[src/rtl/nice_gemm_issuer.sv]
// Initiator for the NICE GEMM protocol: holds a 13-word descriptor, issues six
// parameter beats plus one start beat, then waits for the multi-cycle response.
module nice_gemm_issuer #(
  parameter logic [6:0]  OPCODE         = 7'b0101011,
  parameter int unsigned TIMEOUT_CYCLES = 65535
) (
  input  logic        nice_clk,
  input  logic        nice_rst_n,
  input  logic        desc_we,
  input  logic [3:0]  desc_idx,
  input  logic [31:0] desc_wdata,
  input  logic        go,
  output logic        busy,
  output logic        done,
  output logic [2:0]  err_code,
  output logic        nice_req_valid,
  input  logic        nice_req_ready,
  output logic [31:0] nice_req_instr,
  output logic [31:0] nice_req_rs1,
  output logic [31:0] nice_req_rs2,
  input  logic        nice_rsp_1cyc_err,
  input  logic        nice_rsp_multicyc_valid,
  output logic        nice_rsp_multicyc_ready,
  input  logic        nice_rsp_multicyc_err
);

  // state    | meaning
  // IDLE     | accept descriptor writes and go
  // CHECK    | confirm every descriptor word has been written
  // ISSUE    | present beat 0..6 until accepted
  // WAIT_RSP | wait for the multi-cycle response or timeout
  // FIN      | one-cycle done pulse, err_code valid
  typedef enum logic [2:0] {
    S_IDLE,
    S_CHECK,
    S_ISSUE,
    S_WAIT_RSP,
    S_FIN
  } state_t;

  localparam logic [2:0] ERR_OK         = 3'd0;
  localparam logic [2:0] ERR_INCOMPLETE = 3'd1;
  localparam logic [2:0] ERR_1CYC       = 3'd2;
  localparam logic [2:0] ERR_MULTICYC   = 3'd3;
  localparam logic [2:0] ERR_TIMEOUT    = 3'd4;
  localparam logic [2:0] LAST_BEAT      = 3'd6;

  state_t      state, state_n;
  logic [2:0]  beat, beat_n;
  logic [31:0] timer, timer_n, timer_inc;
  logic [2:0]  err_q, err_n;

  logic [31:0] desc [13];
  logic [12:0] desc_mask;

  logic        req_xfer;
  logic        rsp_xfer;
  logic [3:0]  rs1_idx;
  logic [3:0]  rs2_idx;
  logic [6:0]  funct7;

  // Descriptor is only writable while idle so a running sequence sees a frozen copy.
  always_ff @(posedge nice_clk) begin
    if (!nice_rst_n) begin
      desc_mask <= '0;
      for (int i = 0; i < 13; i++) begin
        desc[i] <= '0;
      end
    end else if (desc_we && (state == S_IDLE) && (desc_idx < 4'd13)) begin
      desc[desc_idx]      <= desc_wdata;
      desc_mask[desc_idx] <= 1'b1;
    end
  end

  always_ff @(posedge nice_clk) begin
    if (!nice_rst_n) begin
      state <= S_IDLE;
      beat  <= '0;
      timer <= '0;
      err_q <= ERR_OK;
    end else begin
      state <= state_n;
      beat  <= beat_n;
      timer <= timer_n;
      err_q <= err_n;
    end
  end

  assign req_xfer  = nice_req_valid && nice_req_ready;
  assign rsp_xfer  = nice_rsp_multicyc_valid && nice_rsp_multicyc_ready;
  assign timer_inc = (&timer) ? timer : timer + 32'd1;

  always_comb begin
    state_n = state;
    beat_n  = beat;
    timer_n = timer;
    err_n   = err_q;
    case (state)
      S_IDLE: begin
        if (go) begin
          err_n   = ERR_OK;
          state_n = S_CHECK;
        end
      end
      S_CHECK: begin
        if (&desc_mask) begin
          beat_n  = '0;
          state_n = S_ISSUE;
        end else begin
          err_n   = ERR_INCOMPLETE;
          state_n = S_FIN;
        end
      end
      S_ISSUE: begin
        if (req_xfer) begin
          if (beat == LAST_BEAT) begin
            timer_n = '0;
            state_n = S_WAIT_RSP;
          end else if (nice_rsp_1cyc_err) begin
            err_n   = ERR_1CYC;
            state_n = S_FIN;
          end else begin
            beat_n = beat + 3'd1;
          end
        end
      end
      S_WAIT_RSP: begin
        // A response landing on the timeout cycle takes priority.
        if (rsp_xfer) begin
          err_n   = nice_rsp_multicyc_err ? ERR_MULTICYC : ERR_OK;
          state_n = S_FIN;
        end else begin
          timer_n = timer_inc;
          if ((TIMEOUT_CYCLES != 0) && (timer_inc >= TIMEOUT_CYCLES)) begin
            err_n   = ERR_TIMEOUT;
            state_n = S_FIN;
          end
        end
      end
      S_FIN: begin
        state_n = S_IDLE;
      end
      default: begin
        state_n = S_IDLE;
      end
    endcase
  end

  // Beat k carries words 2k/2k+1; the start beat carries word 12 alone.
  assign rs1_idx = {beat, 1'b0};
  assign rs2_idx = {beat, 1'b1};
  assign funct7  = (beat == LAST_BEAT) ? 7'b1000000 : (7'd1 << beat);

  always_comb begin
    nice_req_valid = 1'b0;
    nice_req_instr = '0;
    nice_req_rs1   = '0;
    nice_req_rs2   = '0;
    if (state == S_ISSUE) begin
      nice_req_valid = 1'b1;
      nice_req_instr = {funct7, 18'b0, OPCODE};
      nice_req_rs1   = desc[rs1_idx];
      nice_req_rs2   = (beat == LAST_BEAT) ? 32'd0 : desc[rs2_idx];
    end
  end

  assign nice_rsp_multicyc_ready = (state == S_WAIT_RSP);
  assign busy                    = (state != S_IDLE);
  assign done                    = (state == S_FIN);
  assign err_code                = err_q;

endmodule

[config.mk]
export PLATFORM = ihp-sg13g2
export DESIGN_NAME = nice_gemm_issuer
export DESIGN_NICKNAME = d
export VERILOG_FILES = /design/src/rtl/nice_gemm_issuer.sv
export SDC_FILE = /design/constraint.sdc
export NUM_CORES = 1
export LEC_CHECK = 0
export BUFFER_PORTS_ARGS = -buffer_cell sg13g2_buf_2
export CAP_MARGIN = 20
export CORE_MARGIN = 20
export CORE_UTILIZATION = 45
export DETAILED_ROUTE_END_ITERATION = 8
export GPL_TIMING_DRIVEN = 0
export PLACE_DENSITY = 0.72
export SETUP_SLACK_MARGIN = 0.15
export SLEW_MARGIN = 20
export SYNTH_ARGS = -nofsm -noshare
export SYNTH_HDL_FRONTEND = slang
export SYNTH_SLANG_ARGS = --single-unit
[constraint.sdc]
create_clock -name nice_clk -period 2.2 [get_ports nice_clk]
set_input_delay 0.44 -clock nice_clk [delete_from_list [all_inputs] [get_ports nice_clk]]
set_output_delay 0.44 -clock nice_clk [all_outputs]
set_load 0.01 [all_outputs]
[ihp-sg13g2_excerpts/config.mk]
# From ihp-sg13g2/config.mk (excerpt)
# A value set with ?= is a default, which the design's own settings replace.
export DONT_USE_CELLS += \
sg13g2_lgcp_1 \
sg13g2_sighold \
sg13g2_slgcp_1 \
sg13g2_dfrbp_2
export IO_PLACER_V ?= Metal2
export IO_PLACER_H ?= Metal3
export CORE_MARGIN ?= 17.5
export PLACE_DENSITY ?= 0.65
export MIN_ROUTING_LAYER    ?= Metal2
export MAX_ROUTING_LAYER    ?= Metal5
[ihp-sg13g2_excerpts/tech.lef]
# From ihp-sg13g2/lef/sg13g2_tech.lef (excerpt)
LAYER Metal1
  TYPE ROUTING ;
  DIRECTION HORIZONTAL ;
  PITCH 0.42 ;
  WIDTH 0.16 ;
END Metal1
LAYER Metal2
  TYPE ROUTING ;
  DIRECTION VERTICAL ;
  PITCH 0.48 ;
  WIDTH 0.20 ;
END Metal2
LAYER Metal3
  TYPE ROUTING ;
  DIRECTION HORIZONTAL ;
  PITCH 0.42 ;
  WIDTH 0.20 ;
END Metal3
LAYER Metal4
  TYPE ROUTING ;
  DIRECTION VERTICAL ;
  PITCH 0.48 ;
  WIDTH 0.20 ;
END Metal4
LAYER Metal5
  TYPE ROUTING ;
  DIRECTION HORIZONTAL ;
  PITCH 0.42 ;
  WIDTH 0.20 ;
END Metal5
# From ihp-sg13g2/lef/sg13g2_stdcell.lef (excerpt)
SITE CoreSite
  CLASS CORE ;
  SIZE 0.48 BY 3.78 ;
END CoreSite
[ihp-sg13g2_excerpts/setRC.tcl]
# From ihp-sg13g2/setRC.tcl (excerpt)
# kohm/um and pF/um, for estimates until the routed wires are extracted.
set_layer_rc -layer Metal2 -resistance 2.53519E-03 -capacitance 1.69121E-04
set_layer_rc -layer Metal3 -resistance 1.54329E-03 -capacitance 1.82832E-04
set_layer_rc -layer Metal4 -resistance 6.31424E-04 -capacitance 1.66454E-04
set_layer_rc -layer Metal5 -resistance 6.84051E-04 -capacitance 8.57431E-05
set_wire_rc -signal -resistance 2.07259E-03 -capacitance 1.73072E-04
set_wire_rc -clock -resistance 2.48603E-03 -capacitance 1.44812E-04
[ihp-sg13g2_excerpts/cells.lib]
/* An excerpt, not the whole library; the values are those that the flow read. It holds, for a
   selection of cell families, the type with the most instances after synthesis of run 1. It also
   covers part of the worst setup path after layout of run 1. Delay tables are given for some arcs
   of that path. Further tables are examples, with their first few index points only. Everything
   else is left out. */
/* ihp-sg13g2/lib/sg13g2_stdcell_typ_1p20V_25C.lib */
library (sg13g2_stdcell_typ_1p20V_25C) {
  delay_model : table_lookup;
  capacitive_load_unit (1,pf);
  leakage_power_unit : "1pW";
  time_unit : "1ns";
  voltage_unit : "1V";
  input_threshold_pct_fall : 50;
  input_threshold_pct_rise : 50;
  nom_temperature : 25;
  nom_voltage : 1.2;
  output_threshold_pct_fall : 50;
  output_threshold_pct_rise : 50;
  slew_lower_threshold_pct_fall : 20;
  slew_lower_threshold_pct_rise : 20;
  slew_upper_threshold_pct_fall : 80;
  slew_upper_threshold_pct_rise : 80;
  operating_conditions (sg13g2_stdcell_typ_1p20V_25C) {
    process : 1;
    temperature : 25;
    voltage : 1.2;
  }
  lu_table_template (TIMING_DELAY_7x7ds1) {
    variable_1 : input_net_transition;
    variable_2 : total_output_net_capacitance;
  }
  power_lut_template (passive_POWER_7x1ds1) {
    variable_1 : input_transition_time;
  }
  cell (sg13g2_buf_1) {
    area : 7.2576;
    cell_leakage_power : 110.317;
    pin (X) {
      direction : "output";
      function : "A";
      max_capacitance : 0.3;
    }
    pin (A) {
      direction : "input";
      capacitance : 0.00226339;
    }
  }
  cell (sg13g2_buf_2) {
    area : 9.072;
    pin (X) {
      direction : "output";
      function : "A";
      max_capacitance : 0.6;
      timing () {
        related_pin : "A";
        timing_sense : positive_unate;
        timing_type : combinational;
        cell_rise (TIMING_DELAY_7x7ds1) {
          index_1 ("0.0186, 0.0966, 0.174, 0.3294, 0.6408, 1.263, 2.5074");
          index_2 ("0.001, 0.0468, 0.078, 0.1296, 0.216, 0.36, 0.6");
          values ( \
            "0.0560683, 0.126202, 0.169967, 0.241918, 0.362315, 0.562233, 0.895548", \
            "0.0935084, 0.164723, 0.20844, 0.280341, 0.400506, 0.601202, 0.934418", \
            "0.117733, 0.190429, 0.234213, 0.306203, 0.42641, 0.626761, 0.960431", \
            "0.152792, 0.229717, 0.272788, 0.344359, 0.46425, 0.664215, 0.997503", \
            "0.200937, 0.287749, 0.330368, 0.401223, 0.520785, 0.719891, 1.05289", \
            "0.26609, 0.368462, 0.411913, 0.48229, 0.601108, 0.800279, 1.13212", \
            "0.354724, 0.48041, 0.528316, 0.600564, 0.719995, 0.917843, 1.24889" \
          );
        }
      }
    }
    pin (A) {
      direction : "input";
      capacitance : 0.00261926;
    }
  }
  cell (sg13g2_dfrbpq_1) {
    area : 48.9888;
    cell_leakage_power : 510.516;
    pin (Q) {
      direction : "output";
      function : "IQ";
      max_capacitance : 0.3;
    }
    pin (CLK) {
      direction : "input";
      capacitance : 0.00276968;
      internal_power () {
        rise_power (passive_POWER_7x1ds1) {
          index_1 ("0.0186, 0.0966");
          values ( \
            "0.0110468, 0.0106605" \
          );
        }
      }
    }
    pin (D) {
      direction : "input";
      capacitance : 0.00141962;
    }
    pin (RESET_B) {
      direction : "input";
      capacitance : 0.00508666;
    }
    ff (IQ,IQN) {
      clear : "RESET_B'";
      clocked_on : "CLK";
      next_state : "D";
    }
  }
  cell (sg13g2_nand3_1) {
    area : 9.072;
    cell_leakage_power : 87.1848;
    pin (Y) {
      direction : "output";
      function : "!(A*B*C)";
      max_capacitance : 0.3;
    }
    pin (A) {
      direction : "input";
      capacitance : 0.00287977;
    }
    pin (B) {
      direction : "input";
      capacitance : 0.00300949;
    }
    pin (C) {
      direction : "input";
      capacitance : 0.00297917;
    }
  }
  cell (sg13g2_nor2_2) {
    area : 10.8864;
    pin (Y) {
      direction : "output";
      function : "!(A+B)";
      max_capacitance : 0.3;
      timing () {
        related_pin : "A";
        timing_sense : negative_unate;
        timing_type : combinational;
        cell_rise (TIMING_DELAY_7x7ds1) {
          index_1 ("0.0186, 0.0966, 0.174, 0.3294, 0.6408, 1.263, 2.5074");
          index_2 ("0.001, 0.0234, 0.039, 0.0648, 0.108, 0.18, 0.3");
          values ( \
            "0.0393946, 0.106203, 0.15156, 0.226241, 0.351065, 0.55913, 0.905332", \
            "0.0627281, 0.136898, 0.183051, 0.258155, 0.383367, 0.591488, 0.938075", \
            "0.0745904, 0.16073, 0.209575, 0.286174, 0.411712, 0.620061, 0.966714", \
            "0.0886413, 0.198483, 0.254663, 0.338018, 0.468399, 0.678387, 1.02547", \
            "0.103554, 0.253653, 0.325128, 0.424193, 0.570256, 0.792368, 1.14477", \
            "0.12346, 0.326083, 0.422011, 0.551189, 0.728166, 0.984079, 1.36435", \
            "0.151259, 0.4223, 0.551574, 0.725507, 0.961217, 1.27751, 1.72753" \
          );
        }
      }
    }
    pin (A) {
      direction : "input";
      capacitance : 0.00580332;
    }
    pin (B) {
      direction : "input";
      capacitance : 0.00560432;
    }
  }
  cell (sg13g2_o21ai_1) {
    area : 9.072;
    cell_leakage_power : 126.64;
    pin (Y) {
      direction : "output";
      function : "!((A1+A2)*B1)";
      max_capacitance : 0.3;
    }
    pin (A1) {
      direction : "input";
      capacitance : 0.00337155;
    }
    pin (A2) {
      direction : "input";
      capacitance : 0.0033406;
    }
    pin (B1) {
      direction : "input";
      capacitance : 0.00320963;
    }
  }
}
# [Word level (Yosys, flattened, before mapping)]
# Memory sizes are Yosys's and may differ from the RTL's. A register that Yosys moved wholly into a read port is not among the register bits.
# Cells that the tools add are included.
# W data, S select, Z words.
[word_totals] reg_bits=54 ramBits=416 inputBits=44 out_inout_bits=103 word_cells=92 mem_count=1
[op_classes] add_sub_neg=2 order_cmp=4 n_eq_ne=16 n_shift=1 n_mux=45 bitwise_logic=1 n_reduce_logical=17
[memory_table] memory="desc" words=13 width=32 rd=2 rd_ports_with_merged_regs=2 wr=13 line_no="53" text="logic [31:0] desc [13];"
[ops] op="$mux W32" count=9
[ops] op="$pmux W32 S2" count=1
[ops] op="$mux W3" count=17
[ops] op="$add A32 B1 Y32 const B" count=1
[ops] op="$ge A32 B16 Y1 const B" count=1
[ops] op="$reduce_and A32 Y1" count=1
[ops] op="$reduce_or A32 Y1" count=1
[ops] op="$pmux W3 S4" count=2
[ops] op="$mux W4" count=5
[ops] op="$ne A2 B2 Y1 const B" count=9
[ops] op="$or A13 B13 Y13" count=1
[ops] op="$reduce_and A13 Y1" count=1
[ops] op="$reduce_and A4 Y1" count=2
[ops] op="$mux W1" count=7
[ops] op="$mux W7" count=1
[ops] op="$reduce_and A7 Y1" count=1
[ops] op="$shl A1 B3 Y7 const A" count=1
[ops] op="$eq A3 B2 Y1 const B" count=2
[ops] op="$eq A3 B3 Y1 const B" count=2
[ops] op="$pmux W3 S2" count=1
[ops] op="$logic_and A1 B1 Y1" count=5
[ops] op="$lt A4 B5 Y1 const B" count=1
[ops] op="$reduce_and A5 Y1" count=1
[ops] op="$demux W1 S4" count=1
[ops] op="11 further kinds" count=12

# [Longest topological paths before layout]
# Gate-level depths: netlist of run 1.
[logic_depth] depth_word=8 mapped_depth=13 depth_no_buf=8

# [Worst setup path after synthesis of run 1]
# OpenSTA, ideal clock, no wires.
[synth_timing] path_kind="flip-flop to output port" from="register with a tool-made name" to="output port nice_req_rs1[20]" arrival_time_ns=1.194 required_ns=1.760 slack_ns=0.566 stages_incl_launch_ff=7 n_path_buf=3 path_cell_list="dfrbpq_1 -> buf_1 -> buf_1 -> buf_1 -> mux4_1 -> nor2_1 -> nor3_1"
[synth_lines] item="end: declaration" line_no="19" text="output logic [31:0] nice_req_rs1,"

# [Worst setup path in the final report of run 1]
[layout_timing] from="register state[2]" to="output port nice_req_instr[31]"
[layout_via] elab_chain_cells=2
[layout_rtl] item="start: declaration" line_no="48" text="state_t state, state_n;"
[layout_rtl] item="start signal: assignment" line_no="82" text="state <= state_n;"
[layout_rtl] item="$eq A3 B2 Y1" line_no="159" text="if (state == S_ISSUE) begin"
[layout_rtl] item="$mux W32" line_no="159"
[layout_rtl] item="end: declaration" line_no="18" text="output logic [31:0] nice_req_instr,"
# No other way between the ends.

# [Cells and area after synthesis of run 1, for the excerpt's cell types]
[synth_cells_by_type] cell="o21ai_1" count=485 total_area_um2=4399.9
[synth_cells_by_type] cell="dfrbpq_1" count=473 total_area_um2=23171.7
[synth_cells_by_type] cell="nand3_1" count=307 total_area_um2=2785.1
[synth_cells_by_type] cell="buf_1" count=202 total_area_um2=1466.0
[synth_cells_by_type] cell="buf_2" count=80 total_area_um2=725.8
[synth_cells_by_type] cell="nor2_2" count=5 total_area_um2=54.4
[synth_cells_by_type] cell="other types (31)" count=898 total_area_um2=10556.1
[synth_cells_by_type] cell="all cells" count=2450 total_area_um2=43159.1

# [Cell delays on the worst setup path of the routed design of run 1]
# Loads are pin plus wire capacitance. Wire resistance can move a delay away from a plain table lookup.
[layout_launch] path_kind="flip-flop to output port" launch_clk_at_ns=0.3256
[layout_arcs] cell="dfrbpq_1" pins="CLK -> Q" edges="rise -> fall" wire_delay_in_ns=0.0000 in_slew_ns=0.0236 load_cap_pF=0.0095 arc_delay_ns=0.1776
[layout_arcs] cell="buf_8" pins="A -> X" edges="fall -> fall" wire_delay_in_ns=0.0001 in_slew_ns=0.0379 load_cap_pF=0.0292 arc_delay_ns=0.0821
[layout_arcs] cell="nor2_2" pins="A -> Y" edges="fall -> rise" wire_delay_in_ns=0.0005 in_slew_ns=0.0264 load_cap_pF=0.0044 arc_delay_ns=0.0521
[layout_arcs] cell="nand2_1" pins="B -> Y" edges="rise -> fall" wire_delay_in_ns=0.0000 in_slew_ns=0.0407 load_cap_pF=0.0052 arc_delay_ns=0.0603
[layout_arcs] cell="buf_2" pins="A -> X" edges="fall -> fall" wire_delay_in_ns=0.0000 in_slew_ns=0.0510 load_cap_pF=0.0286 arc_delay_ns=0.1131
[layout_arcs] cell="buf_1" pins="A -> X" edges="fall -> fall" wire_delay_in_ns=0.0005 in_slew_ns=0.0561 load_cap_pF=0.0033 arc_delay_ns=0.0742
[layout_arcs] cell="buf_1" pins="A -> X" edges="fall -> fall" wire_delay_in_ns=0.0000 in_slew_ns=0.0217 load_cap_pF=0.0056 arc_delay_ns=0.0652
[layout_arcs] cell="buf_1" pins="A -> X" edges="fall -> fall" wire_delay_in_ns=0.0001 in_slew_ns=0.0267 load_cap_pF=0.0048 arc_delay_ns=0.0654
[layout_arcs] cell="buf_1" pins="A -> X" edges="fall -> fall" wire_delay_in_ns=0.0000 in_slew_ns=0.0247 load_cap_pF=0.0068 arc_delay_ns=0.0696
[layout_arcs] cell="buf_1" pins="A -> X" edges="fall -> fall" wire_delay_in_ns=0.0001 in_slew_ns=0.0304 load_cap_pF=0.0084 arc_delay_ns=0.0760
[layout_arcs] cell="buf_1" pins="A -> X" edges="fall -> fall" wire_delay_in_ns=0.0001 in_slew_ns=0.0353 load_cap_pF=0.0136 arc_delay_ns=0.0909
[layout_arcs] cell="nor3_2" pins="B -> Y" edges="fall -> rise" wire_delay_in_ns=0.0002 in_slew_ns=0.0508 load_cap_pF=0.0214 arc_delay_ns=0.1670
[layout_arcs] cell="buf_2" pins="A -> X" edges="rise -> rise" wire_delay_in_ns=0.0002 in_slew_ns=0.1708 load_cap_pF=0.0155 arc_delay_ns=0.1396
[layout_path_end] arrival_time_ns=1.5606 required_ns=1.7600 slack_ns=0.1994

==> flow_summary.ini, run 1 <==
[sta]
setup_ws_ns = 0.199
fin_skew_ns = 0.0175
timing.final.crit_share = 0.909
tightest_slew_ns = 0.348
finalSetupTns_ns = 0
fmax_mhz = 500
drv_fanout = 1
final_max_slew_viol_count = 0
setup_viol = 0
fin_crit_ns = 2.00
finalHoldViolations = 0
relSlewSlack = 0.861
rsz0062_at_grt = yes

[power_and_ir_drop]
p_leak_nw = 2860
power_mw = 21.8
power.density_nw_per_um2 = 399
vdd_ir_drop_max_mv = 5.27

[drt]
wirelength_um = 126000
viasPerCell = 6.51
drcViolationCount = 0
routedWlPerCell_um = 37.2
first_iter_violations = 1735
vias = 22000
ant_nets = 0
dr.pass1.iters = 5

[floorplanning]
dieArea_sq_um = 122000
num_tap_cells = 0
coreArea_sq_um = 94600
initial_utilization = 0.456
die_w_um = 350
io_pins = 147
rows = 81
die_y_um = 350

[synth]
yosysWarnings = 4
synthFlopType = dfrbpq_1
synth.distinct_cells = 37
synth_top_area_frac = 0.537
netlist_area_sq_um = 43200
ys_ff_latch = 473
yosysMostFrequentCell = o21ai_1
synth_area_leaders = dfrbpq_1 (54%), o21ai_1 (10%), nand3_1 (6.5%)
synth_cells = 2450
synth_top_cell_by_area = dfrbpq_1
yosysSeqAreaShare = 0.537
yosys-top-cells-count = o21ai_1 (485), dfrbpq_1 (473), nand3_1 (307)
syn_avg_cell_area_sq_um = 17.6

[critical_path]
path_class = reg2out
crit_fanout = 6
critPathCaptureType = primary output
crit_arrival_ns = 1.56
worstPathRequired_ns = 1.76
cp-start-kind = flip-flop

[global_routing]
grt_pass1_wl_um = 179000
grt_pass1_vias = 21400
overflow = 0
grt_usage = 0.131
antenna_found_initial = 0
grt_max_degree = 17

[flow_run]
maxCapViolCount = 0

[layout]
stdcell_count = 3380
drive_above_1_share = 0.141
nNetsFinal = 3420
syn_to_final_growth_pct = 26.9
n_antenna_cell = 0

[outcome]
status = finished with violations
violations = max-fanout violations

[cts]
clk_pin_slew_ns = 0.02
cts_buffers = 77
root_buffer = buf_16
worstSkewPairLatency_ns = 0.34
htreeDepth = 4
clockBufferDepth = 3
cts_sinks = 473
cts_tree = built

[hold_path]
min_path_type = reg2reg

[placed_design]
pre_cts_slack_ns = -0.617
gp_congestion = 0.528
port-buffer-count = 89
detailed_place_hpwl_um = 99800
dp.cells = 3270
==> area by class of cell <==
class                      instances  area [sq um]
fill                            4876         39900
sequential                       473         23200
multi-input combinational       1588         17000
clock buffer                      82          3720
tie                              494          3590
timing repair buffer             355          3560
buffer                           325          3380
inverter                          62           350
clock inverter                     1          5.44
==> layout by cell type, fill, tap and decap left out, types with 60 or more instances in the layout <==
cell      instances
mux4_1           64
mux2_1           68
buf_1           356
nor2_1           85
o21ai_1         485
dfrbpq_1        472
tiehi           473
nand3_1         307
buf_16           96
inv_1            60
nand2_1         286
buf_2           212
==> final timing paths <==
kind / from / endpoint / slack (ns) / cells past startpoint
worst max-delay path: state[2] / nice_req_instr[31] / 0.20 / 12
worst min-delay path: desc[6][6] / desc[6][6] / 0.29 / 2
worst max register to register: state[1] / desc[10][4] / 0.21 / 13
worst min register to register: desc[6][6] / desc[6][6] / 0.29 / 2
==> worst max-delay path, cell delays in order (launching register included) <==
cell and delay [ns]:
dfrbpq_1 0.18, buf_8 0.08, nor2_2 0.05, nand2_1 0.06, buf_2 0.11, buf_1 0.07, buf_1 0.07, buf_1 0.07
buf_1 0.07, buf_1 0.08, buf_1 0.09, nor3_2 0.17, buf_2 0.14
==> where the power goes <==
part | switching (mW) | internal, mW
clock network | 2.78 | 5.41
registers | 0.0634 | 11.9
logic | 1.06 | 0.616
total | 3.90 | 17.9
==> cells by family (layout without fill, tap and decap cells) <==
group,count (synthesis),after routing,synth area share
compound gates,619,619,0.139
buf+inv,387,825,0.0750
flops,473,473,0.537
mux,133,133,0.0856
other cells,2,494,0.000336
simple gates,836,836,0.164
==> registers in the layout, summed over array words and instances (netlist names), named ones only <==
signal and count:
state 3, timer 32, desc 416, err_code 3, desc_mask 13, beat 3
==> per-stage QoR <==
step / instance area (sq um) / hold slack (ns) / util
after global placement: 47500 / 0.275 / 0.502
after detailed placement: 49300 / 0.279 / 0.521
final: 54800 / 0.287 / 0.579
after global routing: 54800 / 0.239 / 0.579
after floorplan: 46700 / 0.266 / -
after CTS: 53900 / 0.253 / 0.569
==> routing by layer <==
metal | global-route usage | vias up | routed length [um]
Metal2 | 0.309 | 10400 | 59700
Metal1 | - | 10400 | -
Metal3 | 0.213 | 1127 | 56700
Metal4 | 0.00855 | 53 | 8670
Metal5 | 0.00159 | - | 638
==> timing repair <==
| action | 4_1_cts | 5_1_grt |
|---|---|---|
| pin swaps | 10 | 22 |
| cloned | 0 | 0 |
| endpoints found under the hold margin | 0 | 0 |
| setup buffers | 2 | 25 |
| setup endpoints to repair | 100 | 265 |
| hold buffers | 0 | 0 |
| resized for setup | 174 | 113 |
Power figures use the tool's default switching activity.
==> run 2, diff against run 1 <==
CTS_BUF_LIST = sg13g2_buf_4 sg13g2_buf_8   (was not set)
==> flow_summary.ini, run 2 (synthesis results as in run 1) <==
[outcome]
status = finished with violations
violations = max-fanout violations

[placed_design]
detailed_place_hpwl_um = 99800
gp_congestion = 0.528
placed_area_sq_um = 49300
port-buffer-count = 89

[layout]
nNetsFinal = 3422
largest_register_ffs = 416
syn_to_final_growth_pct = 23.4
final_common_cell = o21ai_1
n_antenna_cell = 0
final_cell_mix = o21ai_1 (485), tiehi (473), dfrbpq_1 (472)
fill_cells = 5027
stdcell_area_sq_um = 53300
drive_above_1_share = 0.144
regMostFlops = desc
utilization = 0.563
largestRegisters = desc (416), timer (32), desc_mask (13)

[critical_path]
path_class = reg2out
worstPathRequired_ns = 1.76
slowest_stage = mux4_1
crit_family = buffers and inverters
path_cells = buf_16, buf_16, buf_16, buf_1, mux4_1, a22oi_1, nor2_2, buf_2
critical-path-max-stage-delay_ns = 0.26
crit_arrival_ns = 1.55
cpMostUsedCell = buf_16
cp-start-kind = flip-flop
crit_fanout = 7
critPathCaptureType = primary output
crit_buf_inv = 5

[sta]
fin_crit_ns = 1.99
timing.final.crit_share = 0.904
final_max_slew_viol_count = 0
drv_fanout = 1
finalHoldViolations = 0
tightest_slew_ns = 0.369
relSlewSlack = 0.853
fmax_mhz = 503
hold_slack_ns = 0.288
rsz0062_at_grt = yes
fin_skew_ns = 0.0135
setup_viol = 0

[global_routing]
overflow = 0
grt_max_degree = 17
grt_usage = 0.129
grt_pass1_wl_um = 177000
grt_pass1_vias = 21400
antenna_found_initial = 0

[power_and_ir_drop]
pwr-share-seq = 0.638
p_int_mw = 15.3
p_comb_frac = 0.094
power_frac_clock = 0.269
p_sw_frac = 0.184
power.density_nw_per_um2 = 352
p_leak_nw = 2890
vdd_ir_drop_max_mv = 5.22
switchingPower_mw = 3.44

[drt]
routedWlPerCell_um = 36.7
viasPerCell = 6.48
first_iter_violations = 1871
wirelength_um = 124000
vias = 21900
drcViolationCount = 0
dr.pass1.iters = 5
ant_nets = 0

[hold_path]
min_path_type = reg2reg

[flow_run]
maxCapViolCount = 0

[cts]
cts_sinks = 473
worstSkewPairLatency_ns = 0.38
cts_hold_buffers = 0
clk_pin_slew_ns = 0.03
clockBufferDepth = 3
cts_buffers = 77
cts_tree = built
root_buffer = buf_8
htreeDepth = 4

[floorplanning]
initial_utilization = 0.456
rows = 81
dieArea_sq_um = 122000
io_pins = 147
coreArea_sq_um = 94600
die_y_um = 350
num_tap_cells = 0
die_w_um = 350
-- run 2: cell types whose count changed in the layout (fill, tap and decap cells not counted), moves of 2 or more --
cell	delta
buf_4	-4
buf_2	-2
inv_8	+2
buf_8	+86
nor2_2	+7
nor2_1	-7
buf_16	-77
buf_1	-2
-- run 2: metal layers --
metal | vias to the layer above | global-route usage | wire (um)
Metal4 | 52 | 0.0111 | 8980
Metal5 | - | 0.00173 | 852
Metal2 | 10400 | 0.302 | 58300
Metal1 | 10400 | - | -
Metal3 | 1142 | 0.212 | 56100
-- run 2: layout make-up --
cell class	count	area [sq um]	share of cell area
buffer	324	3460	0.0649
clock buffer	81	1910	0.0359
clock inverter	2	23.6	0.000443
inverter	62	357	0.00671
multi-input combinational	1588	17000	0.320
sequential	473	23200	0.435
tie	494	3590	0.0673
timing repair buffer	358	3730	0.0701
-- run 2: worst reg2reg max path: stages (launching register included) --
cell and delay [ns]:
dfrbpq_1 0.17, buf_2 0.11, nor2_1 0.09, nand2b_1 0.07, buf_4 0.12, nor3_2 0.17, buf_1 0.11, nand3_1 0.07
buf_1 0.08, buf_2 0.10, buf_1 0.17, buf_2 0.14, buf_1 0.21, o21ai_1 0.18
-- run 2: final timing paths --
path               startpoint                to  slack, ns  cells past startpoint
hold reg to reg   desc[4][10]       desc[4][10]       0.29                      2
setup / recovery    flip-flop  nice_req_rs2[30]       0.21                      8
setup reg to reg     state[1]      desc[10][28]       0.25                     13
hold / removal    desc[4][10]       desc[4][10]       0.29                      2
-- run 2: what timing repair did --
action,CTS,global route
pin swaps,12,35
setup buffers,7,23
endpoints found under the hold margin,0,0
gates resized for setup,204,115
endpoints found under the setup margin,124,276
-- run 2: power groups by stage --
stage | combinational [mW] | sequential [mW] | clock [mW]
floorplan | 0.775 | 12.1 | 0
detailed placement | 1.35 | 12.1 | 0
global route | 1.88 | 12.0 | 5.28
CTS | 1.54 | 12.0 | 4.99
finish | 1.75 | 12.0 | 5.03
global placement | 1.18 | 12.1 | 0
-- run 2: stage by stage --
stage | setup TNS, ns | power (mW) | setup slack (ns) | std cells
5_1_grt | 0 | 19.1 | 0.0860 | 3382
6_report | 0 | 18.7 | 0.211 | 3382
2_1_floorplan | 0 | 12.8 | 0.566 | 2942
3_5_place_dp | -26.85 | 13.4 | -0.617 | 3270
3_3_place_gp | -6.00 | 13.2 | -0.293 | 3031
4_1_cts | 0 | 18.5 | 0.122 | 3360
==> run 3, diff against run 2 <==
ABC_AREA = 0   (was not set)
CELL_PAD_IN_SITES_DETAIL_PLACEMENT = 0   (was not set)
CELL_PAD_IN_SITES_GLOBAL_PLACEMENT = 1   (was not set)
PLACE_DENSITY = 0.83   (was 0.72)
==> flow_summary.ini, run 3 (synthesis results as in run 1) <==
[outcome]
status = finished with violations
violations = max-fanout violations

[global_routing]
grt_max_degree = 17
grt_usage = 0.131
grt_pass1_vias = 21500
antenna_found_initial = 0
overflow = 0
grt_pass1_wl_um = 178000

[cts]
cts_tree = built
htreeDepth = 4
cts_sinks = 473
root_buffer = buf_8
cts_buffers = 77
clk_pin_slew_ns = 0.03
cts_hold_buffers = 0
clockBufferDepth = 3
worstSkewPairLatency_ns = 0.38

[placed_design]
dp.cells = 3270
gp_congestion = 0.507
detailed_place_hpwl_um = 100000
port-buffer-count = 89

[layout]
n_antenna_cell = 0
syn_to_final_growth_pct = 24.8
fill_cells = 5117
final_common_cell = o21ai_1
largestRegisters = desc (416), timer (32), desc_mask (13)
nNetsFinal = 3445
regMostFlops = desc
utilization = 0.569
drive_above_1_share = 0.151
stdcell_count = 3406
final_cell_mix = o21ai_1 (485), tiehi (473), dfrbpq_1 (469)
largest_register_ffs = 416

[floorplanning]
die_y_um = 350
rows = 81
num_tap_cells = 0
initial_utilization = 0.456
io_pins = 147
die_w_um = 350
dieArea_sq_um = 122000
coreArea_sq_um = 94600

[drt]
dr.pass1.iters = 4
drcViolationCount = 0
ant_nets = 0
routedWlPerCell_um = 36.9
viasPerCell = 6.44
vias = 21900
wirelength_um = 126000
first_iter_violations = 1481

[sta]
rsz0062_at_grt = yes
setup_viol = 0
tightest_slew_ns = 0.400
final_max_slew_viol_count = 0
fmax_mhz = 482
fin_crit_ns = 2.07
drv_fanout = 1
fin_skew_ns = 0.0135
timing.final.crit_share = 0.942
finalHoldViolations = 0
relSlewSlack = 0.841

[hold_path]
hold_start = desc[4][1]
min_delay_path_depth = 2
min_path_type = reg2reg
hold_end = desc[4][1]

[power_and_ir_drop]
p_leak_nw = 2850
vdd_ir_drop_max_mv = 18.5
power.density_nw_per_um2 = 347

[critical_path]
critPathCaptureType = flip-flop
worstPathRequired_ns = 2.45
crit_fanout = 5
path_class = reg2reg
r2r-start = timer[0]
crit_arrival_ns = 2.32
cp-start-kind = flip-flop
rr_worst_depth = 20
r2r_setup_slack_ns = 0.13
r2r-end = err_code[0]

[flow_run]
maxCapViolCount = 0
[run 3: cell types whose count changed in the layout (fill, tap and decap cells not counted), sizes merged]
cell	change
buf	+23
inv	+1
[run 3: critical path, stage by stage, from the launching register on]
cell and delay [ns]:
dfrbpq_2 0.19, buf_8 0.07, buf_16 0.06, nand4_1 0.11
buf_1 0.10, buf_2 0.08, buf_1 0.07, buf_1 0.06
buf_1 0.06, buf_1 0.07, buf_1 0.07, buf_1 0.06
buf_1 0.07, buf_1 0.07, buf_2 0.08, o21ai_1 0.09
a22oi_1 0.08, a22oi_1 0.15, and3_1 0.16, a21oi_2 0.10
mux2_1 0.15
[run 3: metrics by stage]
step,TNS [ns],area (sq um),power (mW),hold WS (ns),setup slack [ns]
global route,-0.0810,53900,19.1,0.239,-0.0370
finish,0,53900,18.7,0.290,0.127
detailed placement,-41.12,49300,13.4,0.280,-0.625
floorplan,0,46700,12.8,0.266,0.566
CTS,0,52600,18.5,0.244,0.118
global placement,-3.08,47500,13.2,0.275,-0.242
[run 3: layout make-up]
type                    count  area [sq um]  area share
clock buffers              81          1910      0.0355
clock inverters             3          21.8    0.000404
multi-input cells        1588         17100       0.317
plain buffers             325          3510      0.0652
flip-flops and latches    473         23200       0.430
repair buffers            380          4190      0.0778
tie cells                 494          3590      0.0666
inverters                  62           365     0.00677
[run 3: routing by layer]
layer | wire length (um) | up-vias | global-route usage
Metal5 | 256 | - | 0.000529
Metal4 | 7990 | 20 | 0.0107
Metal3 | 56300 | 993 | 0.214
Metal2 | 61200 | 10400 | 0.309
Metal1 | - | 10500 | -
[run 3: repair_timing]
item,in CTS,in global routing
gates cloned,0,0
pin swaps,16,54
setup buffers,21,31
gates resized for setup,218,151
setup endpoints to repair,129,221
[run 3: power breakdown]
group          total [mW]  switching, mW  internal (mW)
logic                1.70           1.04          0.660
registers            12.0         0.0649           11.9
clock network        5.03           2.31           2.72
total                18.7           3.42           15.3
[run 3: worst max path at each step]
stage               from          endpoint  cells past startpoint
6_report        timer[0]       err_code[0]                     20
5_1_grt         timer[0]       err_code[0]                     20
4_1_cts        flip-flop   nice_req_rs1[1]                      8
3_5_place_dp   flip-flop   nice_req_rs1[1]                      9
3_3_place_gp   flip-flop  nice_req_rs1[20]                      7
2_1_floorplan  flip-flop  nice_req_rs1[20]                      6
